### src/rtl/quiz_judge_timer_pkg.sv
// Shared types and constants for the quiz judge timer: FSM encoding,
// player numbering range and score field width.
package quiz_judge_timer_pkg;

   typedef enum logic [1:0] {
      StIdle    = 2'd0,
      StCount   = 2'd1,
      StTimeout = 2'd2,
      StDone    = 2'd3
   } state_e;

   localparam int unsigned PLAYER_MIN  = 1;
   localparam int unsigned PLAYER_MAX  = 4;
   localparam int unsigned NUM_PLAYERS = PLAYER_MAX - PLAYER_MIN + 1;
   localparam int unsigned SCORE_W     = 4;

   function automatic logic player_valid(input logic [3:0] num);
      return (num >= 4'(PLAYER_MIN)) && (num <= 4'(PLAYER_MAX));
   endfunction

endpackage

### src/rtl/quiz_judge_timer_sec_tick_gen.sv
// One-second tick generator: counts 0..CLK_FREQ-1 while enabled and pulses
// tick_o for one cycle on the wrapping cycle. clr_i holds the count at zero.
module quiz_judge_timer_sec_tick_gen #(
   parameter int unsigned CLK_FREQ = 50_000_000
) (
   input  logic clk_i,
   input  logic rst_i,
   input  logic clr_i,
   input  logic en_i,
   output logic tick_o
);

   localparam int unsigned CntW = (CLK_FREQ > 1) ? $clog2(CLK_FREQ) : 1;
   localparam logic [CntW-1:0] CntLast = CntW'(CLK_FREQ - 1);

   logic [CntW-1:0] cnt_d, cnt_q;
   logic            wrap;

   always_comb begin
      wrap  = en_i && (cnt_q == CntLast);
      cnt_d = cnt_q;
      if (clr_i || wrap) begin
         cnt_d = '0;
      end else if (en_i) begin
         cnt_d = cnt_q + CntW'(1);
      end
   end

   always_ff @(posedge clk_i) begin
      if (rst_i) begin
         cnt_q <= '0;
      end else begin
         cnt_q <= cnt_d;
      end
   end

   assign tick_o = wrap & ~clr_i;

endmodule

### src/rtl/quiz_judge_timer.sv
// Answer countdown, judge-key handling and saturating score file that sit
// behind the quiz-buzzer selector. All outputs are decoded from flops.
module quiz_judge_timer
   import quiz_judge_timer_pkg::*;
#(
   parameter int unsigned CLK_FREQ   = 50_000_000,
   parameter int unsigned ANSWER_SEC = 10,
   parameter int unsigned ALARM_CYC  = 25_000_000,
   parameter int unsigned SCORE_MAX  = 15
) (
   input  logic        CLK,
   input  logic        RST,
   input  logic        Timer_Start,
   input  logic [3:0]  Player_Number,
   input  logic        Judge_Right,
   input  logic        Judge_Wrong,
   input  logic        Score_Clr,
   output logic [3:0]  Seconds_Left,
   output logic [3:0]  Active_Player,
   output logic [15:0] Score_Bus,
   output logic        Time_Up,
   output logic        Alarm,
   output logic        Round_Done
);

   localparam int unsigned AlW = (ALARM_CYC > 1) ? $clog2(ALARM_CYC) : 1;
   localparam logic [AlW-1:0]     AlLast   = AlW'(ALARM_CYC - 1);
   localparam logic [3:0]         SecsInit = 4'(ANSWER_SEC);
   localparam logic [SCORE_W-1:0] ScoreMax = SCORE_W'(SCORE_MAX);

   state_e                                state_d, state_q;
   logic [3:0]                            secs_d, secs_q;
   logic [3:0]                            player_d, player_q;
   logic [NUM_PLAYERS-1:0][SCORE_W-1:0]   score_d, score_q;
   logic [AlW-1:0]                        alarm_cnt_d, alarm_cnt_q;
   logic                                  ts_q, jr_q, jw_q;

   logic       start_rise, right_evt, wrong_evt, judge_one, tick;
   logic [1:0] idx;

   quiz_judge_timer_sec_tick_gen #(
      .CLK_FREQ (CLK_FREQ)
   ) u_sec_tick_gen (
      .clk_i  (CLK),
      .rst_i  (RST),
      .clr_i  (state_q != StCount),
      .en_i   (state_q == StCount),
      .tick_o (tick)
   );

   always_comb begin
      start_rise = Timer_Start & ~ts_q;
      right_evt  = ~Judge_Right & jr_q;
      wrong_evt  = ~Judge_Wrong & jw_q;
      // Simultaneous right and wrong cancel each other out.
      judge_one  = right_evt ^ wrong_evt;
      idx        = 2'(player_q - 4'(PLAYER_MIN));

      state_d     = state_q;
      secs_d      = secs_q;
      player_d    = player_q;
      score_d     = score_q;
      alarm_cnt_d = '0;

      unique case (state_q)
         StIdle: begin
            if (Score_Clr) begin
               score_d = '0;
            end
            if (start_rise && player_valid(Player_Number)) begin
               player_d = Player_Number;
               secs_d   = SecsInit;
               state_d  = StCount;
            end
         end
         StCount: begin
            if (!Timer_Start) begin
               state_d  = StIdle;
               secs_d   = '0;
               player_d = '0;
            end else if (judge_one) begin
               // Judge takes priority over a coincident final tick.
               if (right_evt) begin
                  if (score_q[idx] < ScoreMax) score_d[idx] = score_q[idx] + SCORE_W'(1);
               end else begin
                  if (score_q[idx] != '0) score_d[idx] = score_q[idx] - SCORE_W'(1);
               end
               state_d = StDone;
            end else if (tick) begin
               secs_d = secs_q - 4'd1;
               if (secs_q == 4'd1) state_d = StTimeout;
            end
         end
         StTimeout: begin
            if (!Timer_Start) begin
               state_d  = StIdle;
               secs_d   = '0;
               player_d = '0;
            end else if (alarm_cnt_q == AlLast) begin
               state_d = StDone;
            end else begin
               alarm_cnt_d = alarm_cnt_q + AlW'(1);
            end
         end
         StDone: begin
            if (!Timer_Start) begin
               state_d  = StIdle;
               secs_d   = '0;
               player_d = '0;
            end
         end
         default: state_d = StIdle;
      endcase
   end

   always_ff @(posedge CLK) begin
      if (RST) begin
         state_q     <= StIdle;
         secs_q      <= '0;
         player_q    <= '0;
         score_q     <= '0;
         alarm_cnt_q <= '0;
         ts_q        <= 1'b0;
         jr_q        <= 1'b0;
         jw_q        <= 1'b0;
      end else begin
         state_q     <= state_d;
         secs_q      <= secs_d;
         player_q    <= player_d;
         score_q     <= score_d;
         alarm_cnt_q <= alarm_cnt_d;
         ts_q        <= Timer_Start;
         jr_q        <= Judge_Right;
         jw_q        <= Judge_Wrong;
      end
   end

   assign Seconds_Left  = secs_q;
   assign Active_Player = player_q;
   assign Score_Bus     = score_q;
   assign Time_Up       = (state_q == StTimeout);
   assign Alarm         = (state_q == StTimeout);
   assign Round_Done    = (state_q == StDone);

endmodule
### config.mk
export PLATFORM = ihp-sg13g2
export DESIGN_NAME = quiz_judge_timer
export DESIGN_NICKNAME = d
export VERILOG_FILES = /design/src/rtl/quiz_judge_timer_pkg.sv /design/src/rtl/quiz_judge_timer_sec_tick_gen.sv /design/src/rtl/quiz_judge_timer.sv
export SDC_FILE = /design/constraint.sdc
export NUM_CORES = 1
export LEC_CHECK = 0
export ABC_AREA = 0
export BUFFER_PORTS_ARGS = -buffer_cell sg13g2_buf_2
export CAP_MARGIN = 20
export CORE_ASPECT_RATIO = 1.2
export CORE_UTILIZATION = 45
export DETAILED_ROUTE_END_ITERATION = 7
export PLACE_DENSITY = 0.69
export SETUP_SLACK_MARGIN = 0.05
export SLEW_MARGIN = 20
export SYNTH_ARGS = -nofsm -noshare
export SYNTH_HDL_FRONTEND = slang
export SYNTH_SLANG_ARGS = --single-unit
### constraint.sdc
create_clock -name CLK -period 2.3 [get_ports CLK]
set_input_delay 0.69 -clock CLK [delete_from_list [all_inputs] [get_ports CLK]]
set_output_delay 0.69 -clock CLK [all_outputs]
set_load 0.05 [all_outputs]
== Yosys cells after proc, flatten, opt, wreduce, memory -nomap -nowiden ==
Index checks and enable logic that the tools add are counted.

* Register bits: 80
* Logic and storage cells: 101
* Bits of input ports: 10
* Output and inout port bits: 27

* Eq/ne operators: 21
* Add/subtract/negate cells: 6
* Reduce and logical (&&, ||, !) cells: 16
* Magnitude comparators: 5
* Mux-type cells: 30
* Bitwise gates (word level): 11

{| class="wikitable"
|+ Operators by type and width
! operator !! count
|-
| 16-bit two-way mux || 6
|-
| 16-bit bitwise mux || 2
|-
| 4-bit two-way mux || 8
|-
| 16-bit one-hot mux with 2 select lines || 1
|-
| 26-bit by 1-bit adder with 26-bit output, second input constant || 1
|-
| 26-bit == test, second input constant || 1
|-
| 25-bit by 1-bit adder with 25-bit output, second input constant || 1
|-
| 25-bit == test, second input constant || 1
|-
| 2-bit two-way mux || 8
|-
| 2-bit != test, second input constant || 7
|-
| 3-bit != test, second input constant || 4
|-
| 4-bit one-hot mux with 3 select lines || 1
|-
| 4-bit binary-select mux with 2-bit select || 1
|-
| 4-bit demux with 2-bit select || 1
|-
| 4-bit != test, second input constant || 2
|-
| 2-bit one-hot mux with 4 select lines || 1
|-
| 4-bit one-hot mux with 2 select lines || 1
|-
| 4-bit by 1-bit subtractor with 4-bit output, second input constant || 2
|-
| 1-bit inverter || 6
|-
| 6-bit AND reduction || 1
|-
| 5-bit AND reduction || 1
|-
| 4-bit by 1-bit adder with 4-bit output, second input constant || 1
|-
| 1-bit AND || 4
|-
| 2-bit == test, second input constant || 2
|-
| 21 further kinds || 25
|}

== Longest topological paths before layout ==
Gate-level depths: netlist of the first run.

* Word-level depth: 11
* Depth in mapped cells: 9
* Gate-level depth less buffers: 6

== Hierarchy ==
Synthesis of the first run repeated with hierarchy kept, for this count alone.

* Cells, all modules: 469
* Area total of the unflattened synthesis: 7792.5 µm²

{| class="wikitable"
|+ Modules (own cells, without submodules)
! module !! sequential area each (µm²) !! times used !! cells each !! area each (µm²)
|-
| quiz_judge_timer || 2645.4 || 1 || 309 || 5216.2
|-
| quiz_judge_timer_sec_tick_gen || 1273.7 || 1 || 160 || 2576.3
|}

== Worst setup path before layout of the first run ==
Ideal clock, no wire load.

* Kind: register -> output
* From: register state_q[0]
* To: output port Time_Up
* Required time: 1.610 ns
* Arrival time: 0.984 ns
* Path slack: 0.626 ns
* Buffers on the path: 2
* Stages on the path, launching flop included: 4
* Cells stage by stage: dfrbpq_1 > buf_1 > nor2b_1 > buf_1

* Cells in the longest elaborated chain, start to end: 1

{| class="wikitable"
|+ Ends and longest elaborated chain
! item !! RTL line !! text
|-
| start: declaration || quiz_judge_timer.sv:31 || <nowiki>state_e state_d, state_q;</nowiki>
|-
| start signal: assignment || quiz_judge_timer.sv:118 || <nowiki>state_q <= StIdle;</nowiki>
|-
| start signal: assignment || quiz_judge_timer.sv:127 || <nowiki>state_q <= state_d;</nowiki>
|-
| 2-bit == test || n/a ||
|-
| end: declaration || quiz_judge_timer.sv:21 || <nowiki>output logic Time_Up,</nowiki>
|}

Every way passes these cells.

== Worst setup path after layout of the first run ==
* From: register player_q[1] (netlist: Active_Player[1])
* To: output port Active_Player[1]

{| class="wikitable"
|+ RTL lines
! item !! RTL line !! text
|-
| start: declaration || quiz_judge_timer.sv:33 || <nowiki>logic [3:0] player_d, player_q;</nowiki>
|-
| start signal: assignment || quiz_judge_timer.sv:129 || <nowiki>player_q <= player_d;</nowiki>
|-
| end: declaration || quiz_judge_timer.sv:19 || <nowiki>output logic [3:0] Active_Player,</nowiki>
|}

No word-level cell between the ends.

==> reports/metrics.yaml, run 1 <==
final_layout:
  fillerInstances: 917
  regArea_mm2: 0.003919
  drive_above_1_share: 0.1139
  fin_nets: 574
  antenna_cells: 0
  multi_input_area_mm2: 0.003496
  area_growth_pct: 18.65
  final_core_util: 0.5510
job:
  maxCapViolCount: 0
logic_synthesis:
  syn_area_per_cell_um2: 17.60
  ys.flop_type: "dfrbpq_1"
  synth_area_mm2: 0.007762
  yosys.area.top_type_share: 0.5049
  syn_inst: 441
  synth-seq-area-share: 0.5049
  ys_top_cells_by_count: "dfrbpq_1, nor2_1, xor2_1"
  yosys_register_bits: 80
  synthTopCellsByArea: "dfrbpq_1, nor2_1, xor2_1, xnor2_1, nand2_1"
  yosysTopAreaCell: "dfrbpq_1"
  ys_warn_count: 1
  yosysUniqueCellTypes: 37
global_routing:
  overflow: 0
  grt_pass1_wl_um: 19820
  grt_antenna_before_repair: 0
  track_usage: 0.06296
  grt_max_degree: 17
  grt_pass1_vias: 3232
critical_path:
  required_ps: 1610
  reg2reg_to: "Score_Bus[2]$_SDFFE_PP0P_"
  crit_type: "register to output pin"
  cp_cell_sequence: "buf_1 > buf_2"
  crit_path_start: "Active_Player[1]$_SDFFE_PP0P_"
  cp-end-kind: "output pin"
  cp_slowest_stage_delay_ps: 300
  reg2reg_from: "Active_Player[1]$_SDFFE_PP0P_"
  r2r_cells: 6
  arrival_ps: 1000
  cp-start-kind: "register"
  ff2ff_setup_slack_ps: 620
  crit_slowest_cell: "dfrbpq_1"
  crit_path_max_fanout: 7
power:
  ir_drop_v: 0.005307
  p_leak_nw: 515.0
  powerDensity_mw_per_mm2: 374.6
worst_hold_path:
  min_to: "u_sec_tick_gen.cnt_q[0]$_SDFFE_PP0P_"
  hp-class: "register to register"
  holdPathStages: 1
  min_from: "u_sec_tick_gen.cnt_q[0]$_SDFFE_PP0P_"
clocking:
  cts.sinks: 80
  postCtsHoldBufs: 0
  clk_path_buf_depth: 2
  post_cts_resized: 0
  cts_made_buffers: 17
  root_buffer: "buf_8"
  cts_tree: "built"
  htree_levels: 4
  postCtsSetupRepairBufs: 0
  path_clk_slew_ps: 30
  clock_latency_ps: 290
die:
  num_rows: 37
  die_area_mm2: 0.02771
  die_h_um: 178.9
  core_area_mm2: 0.01672
  fp.dieW_um: 154.9
  initial_core_util: 0.4643
  io_pins: 37
  taps: 0
timing:
  finalHoldViolCount: 0
  rsz0062_at_grt: "false"
  drv_fanout: 1
  post-route-period-util: 0.7355
  setup_viol: 0
  fin_skew_ps: 4.783
  relSlewSlack: 0.8606
  maxSlewViolCount: 0
  max_freq_mhz: 591.1
  finalWorstSetupSlack_ps: 608.3
  period_needed_ps: 1692
  worstMarginPinSlew_ps: 349.6
  tns_ps: 0
routing:
  num_vias: 3155
  initialDrtViolationCount: 165
  routedWlPerCell_um: 21.75
  vias_per_cell: 5.614
  dr.pass1.iters: 4
  drt_wl_total_um: 12230
  remaining_drc_errors: 0
  antenna_left: 0
place:
  dpl_worst_slack_ps: 369.5
  gp_congestion: 0.4773
  dp_hpwl_um: 9529
  io_buffer_count: 36
run_status:
  outcome: "complete, but fails checks"
  violations: "max-fanout violations"
[cells in the final DEF (no fill, tap or decap), types with 6 or more instances in the layout]
| master | count |
|---|---|
| nand3_1 | 20 |
| nor4_1 | 6 |
| o21ai_1 | 16 |
| tiehi | 80 |
| nand2_1 | 31 |
| nand2b_1 | 12 |
| a21o_1 | 13 |
| nor2b_1 | 8 |
| nor2_1 | 80 |
| and2_1 | 9 |
| and4_1 | 6 |
| a21oi_1 | 9 |
| xor2_1 | 36 |
| buf_1 | 14 |
| buf_16 | 16 |
| dfrbpq_1 | 80 |
| xnor2_1 | 18 |
| nand4_1 | 17 |
| buf_2 | 37 |
| nor3_1 | 7 |
| nand3b_1 | 6 |
[worst max-delay path by stage]
stage                                       to  slack, ps  cells past startpoint
CTS                           Active_Player[1]        570                      2
detailed placement   Score_Bus[6]$_SDFFE_PP0P_        370                      7
global route         Score_Bus[2]$_SDFFE_PP0P_        470                      6
global placement    Score_Bus[10]$_SDFFE_PP0P_        410                      7
floorplan                              Time_Up        630                      3
finish                        Active_Player[1]        610                      2
[area by class of cell]
class                   instances  area share
repair buffers                 51     0.04748
multi-input cells             329      0.3796
clock buffers                  17     0.08136
flip-flops and latches         80      0.4255
inverters                       5    0.002955
tie cells                      80     0.06304
[worst max-delay path, delay by kind of cell, from the launching register on]
family | cells | cell delay (ps)
buffers and inverters | 2 | 400
DFF | 1 | 300
[power by group]
group | internal [mW] | total (mW) | switching [mW]
clock network | 1.04 | 1.47 | 0.426
registers | 1.89 | 1.90 | 0.00468
logic | 0.0290 | 0.0877 | 0.0586
total | 2.96 | 3.45 | 0.489
[state kept, by name, indices dropped and copies added, names as in the netlist]
register              cells
state_q                   2
jr_q                      1
Active_Player             4
jw_q                      1
Seconds_Left              4
Score_Bus                16
alarm_cnt_q              25
u_sec_tick_gen.cnt_q     26
ts_q                      1
[metal layers]
layer,part of all wire,vias up,GRT usage,wire (um)
Metal1,-,1735,-,-
Metal2,0.59,1373,0.1716,7240
Metal3,0.39,47,0.09018,4783
Metal4,0.017,0,0,202
Metal5,0,-,0,0
[through the flow]
step           instances  power [mW]  area, um2  hold WS, ps
2_1_floorplan        520       1.980       8335        258.2
4_1_cts              562       3.477       9210        295.2
5_1_grt              562       3.540       9210        315.1
6_report             562       3.450       9210        292.3
3_3_place_gp         545       1.999       8461        272.9
3_5_place_dp         545       2.000       8461        286.3
[cell families (layout without fill, tap and decap cells)]
| family | Yosys count | after routing | share of synthesized area |
|---|---|---|---|
| and+or+nand+nor | 225 | 225 | 0.2648 |
| DFF | 80 | 80 | 0.5049 |
| xor gates and xnor gates | 54 | 54 | 0.1010 |
| AOI/OAI and AO/OA | 43 | 43 | 0.05795 |
| buffers and inverters | 31 | 73 | 0.04371 |
| muxes | 7 | 7 | 0.02665 |
| other | 1 | 80 | 0.0009350 |
Note: power is estimated with default switching activity, not from simulation.
==> inputs of run 2 (changes only) <==
- PLACE_DENSITY: 0.69 -> 0.72
- clock period: 2.3 -> 1.5 ns (I/O delays scaled with it)
==> run 2 against run 1 <==
Compared with the run above: the run still ends with max-fanout violations unresolved; sequential power increased by 53%; die area stayed put; via count up 8.6%; clock skew up 3.1 ps; register-to-register slack worse by 610 ps; clock-buffer cell count increased by 15; utilization rose by 4.4 points; wire length is 8.5% higher; critical path depth rose by 6; first-iteration DRC count rose by 19%; setup slack worse by 600 ps; sequential share of layout area fell by 3.0 points.
==> reports/metrics.yaml, run 2 (synthesis results as in run 1) <==
run_status:
  outcome: "complete, but fails checks"
  violations: "max-fanout violations"
final_layout:
  layout_commonest_cell: "tiehi"
  layout_common_cells: "tiehi, nor2_1, dfrbpq_1"
  fin_nets: 632
  fillerInstances: 869
  antenna_cells: 0
  area_growth_pct: 28.21
  regMostFlops: "u_sec_tick_gen.cnt_q"
  largest_reg_flops: 26
  drive_above_1_share: 0.1606
die:
  taps: 0
  initial_core_util: 0.4643
  num_rows: 37
  io_pins: 37
  fp.dieW_um: 154.9
  die_h_um: 178.9
  core_area_mm2: 0.01672
  die_area_mm2: 0.02771
critical_path:
  crit_path_max_fanout: 6
  r2r_cells: 8
  crit_path_end: "Score_Bus[7]$_SDFFE_PP0P_"
  crit_type: "register to register"
  crit_path_start: "Active_Player[1]$_SDFFE_PP0P_"
  arrival_ps: 1670
  cp-end-kind: "register"
  ff2ff_setup_slack_ps: 9
  cp-start-kind: "register"
  required_ps: 1680
  reg2reg_to: "Score_Bus[7]$_SDFFE_PP0P_"
  reg2reg_from: "Active_Player[1]$_SDFFE_PP0P_"
timing:
  period_needed_ps: 1491
  maxSlewViolCount: 0
  drv_fanout: 1
  tns_ps: 0
  max_freq_mhz: 670.8
  worstMarginPinSlew_ps: 260.7
  relSlewSlack: 0.8960
  rsz0062_at_grt: "true"
  setup_viol: 0
  fin_skew_ps: 7.848
  holdWs_ps: 269.2
  post-route-period-util: 0.9939
  finalHoldViolCount: 0
power:
  p_seq_frac: 0.531
  combPwrFrac: 0.028
  clkPwrFrac: 0.441
  ir_drop_v: 0.007540
  powerDensity_mw_per_mm2: 550.9
  p_leak_nw: 480.5
  p_sw_frac: 0.1489
  power.switching_uw: 816.2
  p_int_mw: 4.666
routing:
  routedWlPerCell_um: 20.89
  vias_per_cell: 5.394
  remaining_drc_errors: 0
  dr.pass1.iters: 4
  antenna_left: 0
  initialDrtViolationCount: 196
  num_vias: 3425
  drt_wl_total_um: 13260
global_routing:
  grt_pass1_wl_um: 21000
  overflow: 0
  grt_max_degree: 17
  grt_antenna_before_repair: 0
  track_usage: 0.06661
  grt_pass1_vias: 3459
clocking:
  cts.sinks: 80
  root_buffer: "buf_8"
  cts_tree: "built"
  htree_levels: 4
  cts_made_buffers: 17
  clock_latency_ps: 300
  clk_path_buf_depth: 2
  path_clk_slew_ps: 30
place:
  io_buffer_count: 36
  gp_congestion: 0.4582
  dp_hpwl_um: 9675
job:
  maxCapViolCount: 0
worst_hold_path:
  hp-class: "register to register"
## run 2: changes by cell type in the layout (fill, tap and decap cells not counted), moves of 2 or more
cell | previous run | this run
buf_4 | 0 | 7
dfrbpq_1 | 80 | 73
dfrbpq_2 | 0 | 7
buf_2 | 37 | 46
nor3_2 | 1 | 3
nor2_2 | 3 | 7
nor2_1 | 80 | 76
buf_1 | 14 | 66
nor3_1 | 7 | 5
buf_8 | 1 | 6
## run 2: worst min-delay path by stage
stage                                               from                              endpoint  slack, ps  depth (start not counted)
global placement    u_sec_tick_gen.cnt_q[0]$_SDFFE_PP0P_  u_sec_tick_gen.cnt_q[0]$_SDFFE_PP0P_        270                          1
finish              u_sec_tick_gen.cnt_q[0]$_SDFFE_PP0P_  u_sec_tick_gen.cnt_q[0]$_SDFFE_PP0P_        270                          1
CTS                                          Judge_Wrong                       jw_q$_SDFF_PP0_        290                          2
floorplan           u_sec_tick_gen.cnt_q[0]$_SDFFE_PP0P_  u_sec_tick_gen.cnt_q[0]$_SDFFE_PP0P_        260                          1
global route        u_sec_tick_gen.cnt_q[0]$_SDFFE_PP0P_  u_sec_tick_gen.cnt_q[0]$_SDFFE_PP0P_        290                          1
detailed placement  u_sec_tick_gen.cnt_q[0]$_SDFFE_PP0P_  u_sec_tick_gen.cnt_q[0]$_SDFFE_PP0P_        290                          1
## run 2: repair_timing
action,in CTS,in global routing
pin swaps,5,13
endpoints found under the setup margin,37,49
hold buffers,0,0
setup buffers,7,20
resized for setup,9,24
## run 2: through the flow
step / cell area, um2 / std cells / total power [mW] / utilization / setup WS (ps)
3_3_place_gp: 8729 / 576 / 3.073 / 0.5222 / -34.53
3_5_place_dp: 8729 / 576 / 3.075 / 0.5222 / -76.31
4_1_cts: 9693 / 615 / 5.517 / 0.5798 / 9.872
2_1_floorplan: 8339 / 520 / 3.036 / - / 24.13
6_report: 9952 / 635 / 5.483 / 0.5954 / 9.156
5_1_grt: 9952 / 635 / 5.617 / 0.5954 / -62.19
## run 2: worst max-delay path, stage by stage, from the launching register on
cell and delay (ps):
dfrbpq_2 250, mux4_1 330, buf_8 110, or4_1 250, buf_2 110, o21ai_1 80
nand2b_1 90, a21oi_2 80, a21o_1 70
## run 2: area by class of cell
class | instances | area, um2 | share of cell area
clock buffers | 32 | 858.2 | 0.08624
multi-input cells | 329 | 3547 | 0.3564
tie cells | 80 | 580.6 | 0.05834
repair buffers | 109 | 1007 | 0.1012
flip-flops and latches | 80 | 3932 | 0.3951
inverters | 5 | 27.22 | 0.002735
## run 2: per-layer routing
layer,wire length [um],vias up,part of all wire,track usage
Metal3,4911,58,0.37,0.09399
Metal2,7999,1502,0.60,0.1804
Metal1,-,1865,-,-
Metal5,0,-,0,0
Metal4,352,0,0.027,0.002996
## run 2: power groups by stage
stage                     logic (mW)  clock network (mW)  registers [mW]
after CTS                      0.143                2.47            2.91
after floorplan               0.0938                   0            2.94
after global routing           0.171                2.54            2.91
after global placement         0.138                   0            2.94
final                          0.154                2.42            2.91
after detailed placement       0.139                   0            2.94
